**config.mk**
```make
export PLATFORM = ihp-sg13g2
export DESIGN_NAME = rr_arbiter_16
export DESIGN_NICKNAME = d
export VERILOG_FILES = /design/src/rtl/rr_arbiter_16_pkg.sv /design/src/rtl/dec4to16.sv /design/src/rtl/rr_pick16.sv /design/src/rtl/rr_arbiter_16.sv
export SDC_FILE = /design/constraint.sdc
export NUM_CORES = 1
export LEC_CHECK = 0
export ABC_AREA = 1
export BUFFER_PORTS_ARGS = -buffer_cell sg13g2_buf_2
export CAP_MARGIN = 20
export CORE_AREA = 22 22 128 131
export CTS_BUF_LIST = sg13g2_buf_2
export DETAILED_ROUTE_END_ITERATION = 6
export DIE_AREA = 0 0 150 153
export HOLD_SLACK_MARGIN = 0.12
export MAX_ROUTING_LAYER = Metal4
export SETUP_SLACK_MARGIN = 0.05
export SLEW_MARGIN = 20
export SYNTH_ARGS = -nofsm -noshare
export SYNTH_HDL_FRONTEND = slang
export SYNTH_HIERARCHICAL = 1
export SYNTH_SLANG_ARGS = --single-unit
```
**constraint.sdc**
```tcl
create_clock -name clk -period 2.35 [get_ports clk]
set_clock_uncertainty 0.15 [all_clocks]
set_input_delay 0.235 -clock clk [delete_from_list [all_inputs] [get_ports clk]]
set_output_delay 0.235 -clock clk [all_outputs]
set_load 0.01 [all_outputs]
```
**src/rtl/rr_arbiter_16_pkg.sv**
```systemverilog
// rr_arbiter_16_pkg: shared sizes, FSM encoding and default grant limit for the round-robin arbiter
package rr_arbiter_16_pkg;
    localparam int NUM_REQ = 16;
    localparam int SEL_W = 4;
    localparam int TIMEOUT_DEF = 255;
    localparam logic IDLE = 1'b0;
    localparam logic GRANT = 1'b1;
endpackage

```
**src/rtl/dec4to16.sv**
```systemverilog
// dec4to16: 4-to-16 one-hot decoder with enable
module dec4to16 (
    input  logic [3:0]  sel,
    input  logic        en,
    output logic [15:0] y
);
    assign y = en ? 16'(1) << sel : '0;
endmodule

```
**src/rtl/rr_pick16.sv**
```systemverilog
// rr_pick16: first set request bit at or after ptr+1, wrapping 15->0
module rr_pick16
    import rr_arbiter_16_pkg::*;
(
    input  logic [NUM_REQ-1:0] req,
    input  logic [SEL_W-1:0]   ptr,
    output logic [SEL_W-1:0]   idx,
    output logic               any
);
    // scan farthest-first so the nearest set bit after ptr wins
    always_comb begin
        idx = '0;
        any = 1'b0;
        for (int i = NUM_REQ - 1; i >= 0; i--) begin
            if (req[ptr + SEL_W'(i + 1)]) begin
                idx = ptr + SEL_W'(i + 1);
                any = 1'b1;
            end
        end
    end
endmodule

```
**src/rtl/rr_arbiter_16.sv**
```systemverilog
// rr_arbiter_16: 16-way round-robin arbiter with done/drop release and grant-length timeout
module rr_arbiter_16
    import rr_arbiter_16_pkg::*;
#(
    parameter int TIMEOUT = TIMEOUT_DEF,
    parameter int CNT_W = 8
) (
    input  logic               clk,
    input  logic               rst,
    input  logic [NUM_REQ-1:0] req,
    input  logic               done,
    output logic [SEL_W-1:0]   sel,
    output logic               en,
    output logic [NUM_REQ-1:0] grant,
    output logic               timeout,
    output logic               busy
);
    logic               state;
    logic [SEL_W-1:0]   ptr;
    logic [SEL_W-1:0]   idx;
    logic               any;
    logic [CNT_W-1:0]   cnt;
    logic               normal;
    logic               expire;

    rr_pick16 u_pick (.req(req), .ptr(ptr), .idx(idx), .any(any));
    dec4to16 u_dec (.sel(sel), .en(en), .y(grant));

    assign normal = done | ~req[sel];
    assign expire = cnt == CNT_W'(TIMEOUT - 1);
    assign en = state == GRANT;
    assign busy = en;

    // register the pick in IDLE; in GRANT hold until done, drop or limit, then hand priority past sel
    always_ff @(posedge clk) begin
        if (rst) begin
            state <= IDLE;
            sel <= '0;
            ptr <= '1;
            cnt <= '0;
            timeout <= 1'b0;
        end else if (state == IDLE) begin
            timeout <= 1'b0;
            cnt <= '0;
            if (any) begin
                state <= GRANT;
                sel <= idx;
            end
        end else if (normal || expire) begin
            state <= IDLE;
            ptr <= sel;
            timeout <= ~normal;
        end else begin
            cnt <= cnt + 1'b1;
        end
    end
endmodule
```
==> out/results.ini, run 1 <==
[outcome]
status = finished, final reports clean

[placement]
gp_congestion = 0.592
dp.final_hpwl_um = 10400
io_buffers = 41
dpl.cell_count = 594

[clocking]
cts.sinks = 18
clockBufferDepth = 2
cts_tree = built
htree_levels = 2
cts_buffers = 5
path_clk_slew_ns = 0.06
cts_root_buf = buf_2
clk_latency_ns = 0.19

[routing]
drt_iter0_drc = 261
antenna_left = 0
avgViaCountPerCell = 5.75
drt-pass1-iter-count = 5
drt-total-wl_um = 13200
drcViolationCount = 0
num_vias = 3729
wl_per_cell_um = 20.4

[setup_path]
cp_max_fo = 6
crit_path_start_kind = register
crit_slowest_cell = dfrbpq_2
critPathMaxStageDelay_ns = 0.24
crit_required_ns = 2.27
worst-path-buf-inv = 3
crit_arrival_ns = 2.21
end_kind = register
reg2reg_depth = 18
critical_path_depth = 18
cp_top_family = simple AND/OR/NAND/NOR gates
critPathKind = register to register
crit_chain = nor2_2, nand2_2, xnor2_1, inv_1, nand3_1, buf_1, a21oi_2, o21ai_1, a21oi_1, o21ai_1, nand2_1, nand3_1, and2_1, o21ai_1, nand2_1, a21oi_2, inv_2, a21oi_2

[sta]
slew_viol_final = 0
fin_crit_sh = 0.974
drv_fanout = 0
clock.fmax_ghz = 0.437
slew_headroom = 0.852
final-setup-viol-count = 0
period_needed_ns = 2.29
hold_viol = 0
worstMarginPinSlew_ns = 0.371
rsz0062_at_grt = yes

[final_layout]
multiInputGateArea_um2 = 3790
areaGrowthSynthToFinish_pct = 26.0
finalNonFillerCells = 649
final-seq-area_um2 = 887
nets = 668
diodes = 0
nFillCells = 703
drive_gt1_frac = 0.223

[pwr]
power.internal_mw = 1.49
p_comb_frac = 0.796
fin_total_pwr_mw = 3.22
p_leak_nw = 322
seqPwrFrac = 0.168
peakVddDrop_mv = 11.5
switching_share = 0.537
p_switching_mw = 1.73
power.share.clock = 0.035
power_density_nw_per_um2 = 505

[floorplan]
taps = 0
initial_core_util = 0.452
core-area_um2 = 11200
die_w_um = 150
io_pins = 42
rows = 28
die_h_um = 153
fp.dieArea_um2 = 23000

[synth]
ys_warn_count = 5
synth_top_area_share = 0.208
synth_cell_types = 29
yosysTopAreaCell = nand2_1
ys_dominant_reg_cell = dfrbpq_1
synth_seq_cells = 18
synth_cells = 517
synth_area_leaders = nand2_1 (21%), dfrbpq_1 (17%), nand3_1 (11%)
synth_area_per_cell_um2 = 9.78
yosysSeqAreaShare = 0.174
syn_area_um2 = 5060

[global_routing]
gr-total-overflow = 0
grt_max_degree = 9
antenna_found_initial = 0
grtUsageTotal = 0.104
first_global_vias = 3410
grt_pass1_wl_um = 20300

[worst_hold_path]
worstHoldPathType = register to register
worstHoldPathCells = 2

[job]
max_cap_viol_count = 0

==> sequential cells by signal, indices dropped and copies added (netlist names) <==
| register | flops |
|---|---|
| timeout | 1 |
| busy | 1 |
| sel | 4 |
| cnt | 8 |
| ptr | 4 |
==> power groups by stage <==
stage	logic (mW)	registers, mW	clock network [mW]
4_1_cts	2.08	0.540	0.118
2_1_floorplan	1.58	0.537	0
3_3_place_gp	2.01	0.543	0
5_1_grt	2.81	0.548	0.130
3_5_place_dp	2.05	0.544	0
6_report	2.56	0.542	0.113
==> layout by cell type, fill, tap and decap left out, types with 2 or more instances in the layout <==
cell type,count
tiehi,18
mux2_1,2
or2_1,2
nor3_1,3
xor2_1,2
nand2b_1,9
nand4_1,2
inv_2,11
and3_1,3
inv_4,2
dfrbpq_2,3
nor2_2,3
buf_8,4
xnor2_1,13
nand2_2,52
dlygate4sd3_1,2
nor2_1,50
and2_1,3
nor2b_2,4
dfrbpq_1,15
nor4_1,3
nor2b_1,6
a21oi_2,10
nand2_1,110
buf_1,65
a21oi_1,46
buf_4,3
nand3_1,62
o21ai_1,32
inv_1,55
buf_2,52
==> layout make-up <==
class | count | area share
Clock inverter | 2 | 0.00171
Inverter | 66 | 0.0612
Clock buffer | 5 | 0.00712
Tie cell | 18 | 0.0205
Timing Repair Buffer | 122 | 0.175
Sequential cell | 18 | 0.139
Multi-Input combinational cell | 418 | 0.595
==> synth_stat cells, types with 4 or more instances <==
library cell and count:
a21oi_1 55, buf_2 5, buf_8 4, dfrbpq_1 18, inv_1 59, inv_2 7, nand2_1 145, nand2_2 17
nand2b_1 9, nand3_1 62, nor2_1 51, nor2b_1 8, o21ai_1 32, xnor2_1 13
==> per-stage QoR <==
stage	setup WS (ns)	TNS [ns]	utilization	hold slack [ns]	cell area [um2]
2_1_floorplan	0.300	0	-	0.131	5180
3_3_place_gp	0.0499	0	0.502	0.143	5610
3_5_place_dp	0.0173	0	0.502	0.147	5610
4_1_cts	0.0520	0	0.513	0.165	5730
5_1_grt	-0.0564	-0.183	0.570	0.176	6370
6_report	0.0619	0	0.570	0.163	6370
==> layer usage <==
layer / track usage / vias up / routed length (um)
Metal2: 0.201 / 1660 / 7230
Metal5: - / - / 0
Metal1: - / 1917 / -
Metal4: 0.00199 / 0 / 846
Metal3: 0.108 / 152 / 5160
==> what timing repair did <==
| action | in CTS | in global routing |
|---|---|---|
| hold endpoints to repair | 3 | 0 |
| resized for setup | 3 | 72 |
| pin swaps | 3 | 34 |
| setup endpoints to repair | 3 | 5 |
| setup buffers | 4 | 42 |
| hold buffers | 2 | 0 |
==> cell families (layout without fill, tap and decap cells) <==
group,count (synthesis),count (layout),share of synthesized area
mux,2,2,0.00718
xor+xnor,15,15,0.0431
flops,18,18,0.174
other cells,1,18,0.00144
buf+inv,80,195,0.111
simple gates,312,312,0.502
compound gates,89,89,0.161
==> path summary, 6_finish.rpt <==
kind | from | to | slack [ns]
hold / removal | cnt[3] | cnt[3] | 0.16
setup reg to reg | ptr[0] | sel[3] | 0.06
hold reg to reg | cnt[3] | cnt[3] | 0.16
setup / recovery | ptr[0] | sel[3] | 0.06
==> worst register-to-register path: stages (launching register included) <==
cell and delay [ns]:
dfrbpq_2 0.24, nor2_2 0.14, nand2_2 0.11, xnor2_1 0.16, inv_1 0.12, nand3_1 0.16, buf_1 0.12, a21oi_2 0.07
o21ai_1 0.06, a21oi_1 0.08, o21ai_1 0.09, nand2_1 0.05, nand3_1 0.11, and2_1 0.10, o21ai_1 0.12, nand2_1 0.09
a21oi_2 0.09, inv_2 0.04, a21oi_2 0.06
Note: power is estimated with default switching activity, not from simulation.
==> run 2: changes to the inputs <==
--- a/config.mk
+++ b/config.mk
@@ -5,13 +5,12 @@
 export SDC_FILE = /design/constraint.sdc
 export NUM_CORES = 1
 export LEC_CHECK = 0
-export ABC_AREA = 1
 export BUFFER_PORTS_ARGS = -buffer_cell sg13g2_buf_2
 export CAP_MARGIN = 20
-export CORE_AREA = 22 22 128 131
+export CORE_AREA = 22 22 146 149
 export CTS_BUF_LIST = sg13g2_buf_2
 export DETAILED_ROUTE_END_ITERATION = 6
-export DIE_AREA = 0 0 150 153
+export DIE_AREA = 0 0 168 171
 export HOLD_SLACK_MARGIN = 0.12
 export MAX_ROUTING_LAYER = Metal4
 export SETUP_SLACK_MARGIN = 0.05
==> out/results.ini, run 2 <==
[sta]
slew_viol_final = 0
worstMarginPinSlew_ns = 0.385
tns_ns = 0
final-setup-viol-count = 0
hold_viol = 0
rsz0062_at_grt = yes
clock.fmax_ghz = 0.453
slew_headroom = 0.846
setup_ws_ns = 0.143
fin_crit_sh = 0.939
drv_fanout = 0
period_needed_ns = 2.21

[global_routing]
gr-total-overflow = 0
first_global_vias = 3897
antenna_found_initial = 0
grt_max_degree = 9
grtUsageTotal = 0.105
grt_pass1_wl_um = 25600

[final_layout]
drive_gt1_frac = 0.159
areaGrowthSynthToFinish_pct = 8.13
diodes = 0
nets = 596
reg_top3 = cnt (8), ptr (4), sel (4)
top_register = cnt
layout_common_cells = buf_1 (68), buf_2 (57), a21oi_1 (49), nand2_1 (46), mux4_1 (40)
nFillCells = 952
largest_reg_flops = 8
layout_commonest_cell = buf_1

[setup_path]
end_kind = register
crit_path_start_kind = register
critPathKind = register to register
cp_top_family = compound AO/OA/AOI/OAI gates
cp_max_fo = 8
worst_path_most_repeated_cell = o21ai_1
worst-path-buf-inv = 2
crit_chain = buf_1, o21ai_1, buf_1, nand2_1, mux2_2, nand4_1, and4_1, o21ai_1, o21ai_1, a221oi_1, a21o_1, nand2_1, a21oi_1
crit_slowest_cell = dfrbpq_2
crit_required_ns = 2.28
critPathMaxStageDelay_ns = 0.25
crit_arrival_ns = 2.13

[routing]
avgViaCountPerCell = 6.88
antenna_left = 0
drcViolationCount = 0
drt-pass1-iter-count = 4
drt_iter0_drc = 273
num_vias = 3971
drt-total-wl_um = 16400
wl_per_cell_um = 28.5

[pwr]
p_leak_nw = 527
peakVddDrop_mv = 8.45
power_density_nw_per_um2 = 438
fin_total_pwr_mw = 3.29

[placement]
gp_congestion = 0.697
dp.final_hpwl_um = 13600
io_buffers = 41
dp_slack_ns = 0.0301

[synth]
synth_seq_cells = 18
synth_area_leaders = mux4_1 (22%), dfrbpq_1 (13%), mux2_1 (8.1%)
syn_area_um2 = 6940
synthTopCellsByCount = a21oi_1 (49), nand2_1 (47), mux4_1 (40)
ys_warn_count = 5
synth_cell_types = 40
synth_cells = 475
synth_top_area_share = 0.220
yosysSeqAreaShare = 0.127
yosysMostFrequentCell = a21oi_1
ys_dominant_reg_cell = dfrbpq_1
yosysTopAreaCell = mux4_1
synth_area_per_cell_um2 = 14.6

[floorplan]
core-area_um2 = 15400
fp.dieArea_um2 = 28700
taps = 0
initial_core_util = 0.449
rows = 33
io_pins = 42
die_w_um = 168
die_h_um = 171

[clocking]
cts_root_buf = buf_2
htree_levels = 2
cts_buffers = 5
cts_tree = built
clockBufferDepth = 2
clk_latency_ns = 0.20
cts.sinks = 18
path_clk_slew_ns = 0.07

[outcome]
status = finished, final reports clean

[worst_hold_path]
worstHoldPathType = register to register

[job]
max_cap_viol_count = 0

-- run 2: cell count changes after synthesis, moves of 17 or more --
cell / previous run / this run
nor2_1: 51 / 31
inv_1: 59 / 19
mux4_1: 0 / 40
mux2_1: 2 / 31
nand2_1: 145 / 47
buf_1: 3 / 21
nand3_1: 62 / 11
nand2_2: 17 / 0
-- run 2: metal layers --
layer	part of all wire	wire length, um	GRT usage
Metal4	0.055	904	0.00435
Metal2	0.52	8550	0.197
Metal5	0	0	-
Metal3	0.42	6980	0.112
-- run 2: timing repair --
action	in CTS	in global routing
pin swaps	0	5
setup buffers	0	10
resized for setup	1	11
endpoints found under the hold margin	2	0
hold buffers	2	0
endpoints found under the setup margin	1	5
-- run 2: where the power goes --
group          switching, mW  total (mW)  internal, mW
clock network         0.0726       0.118        0.0450
logic                   1.38        2.66          1.28
registers             0.0449       0.509         0.464
total                   1.50        3.29          1.79
-- run 2: final timing paths --
| check | startpoint | endpoint | slack, ns | cells past startpoint |
|---|---|---|---|---|
| max | ptr[0] | sel[3] | 0.14 | 13 |
| min | cnt[7] | cnt[7] | 0.18 | 2 |
| max reg2reg | ptr[0] | sel[3] | 0.14 | 13 |
| min reg2reg | cnt[7] | cnt[7] | 0.18 | 2 |
-- run 2: cell type report --
type                            count  area [um2]  share of cell area
Clock buffer                        5        45.4             0.00604
Clock inverter                      2        10.9             0.00145
Inverter                           21         120              0.0160
Multi-Input combinational cell    385        5200               0.693
Sequential cell                    18         885               0.118
Tie cell                           18         131              0.0174
Timing Repair Buffer              128        1110               0.148
-- run 2: kinds of logic (layout without fill, tap and decap cells) --
group / Yosys count / count (layout) / synth area share
AND/OR/NAND/NOR: 177 / 177 / 0.229
AO/OA/AOI/OAI: 117 / 117 / 0.173
multiplexers: 76 / 76 / 0.315
buffers and inverters: 71 / 156 / 0.124
flip-flops: 18 / 18 / 0.127
XOR/XNOR: 15 / 15 / 0.0314
other: 1 / 18 / 0.00105
-- run 2: worst min-delay path, delay by kind of cell (launching register included) --
family         cells  cell delay (ns)
AO/OA/AOI/OAI      2             0.09
flip-flops         1             0.20
-- run 2: stage by stage --
| step | instance area, um2 | util | cells | hold slack, ns |
|---|---|---|---|---|
| floorplan | 7070 | - | 492 | 0.138 |
| global placement | 7300 | 0.472 | 558 | 0.153 |
| detailed placement | 7300 | 0.472 | 558 | 0.159 |
| CTS | 7390 | 0.478 | 567 | 0.175 |
| global route | 7510 | 0.486 | 577 | 0.208 |
| finish | 7510 | 0.486 | 577 | 0.176 |
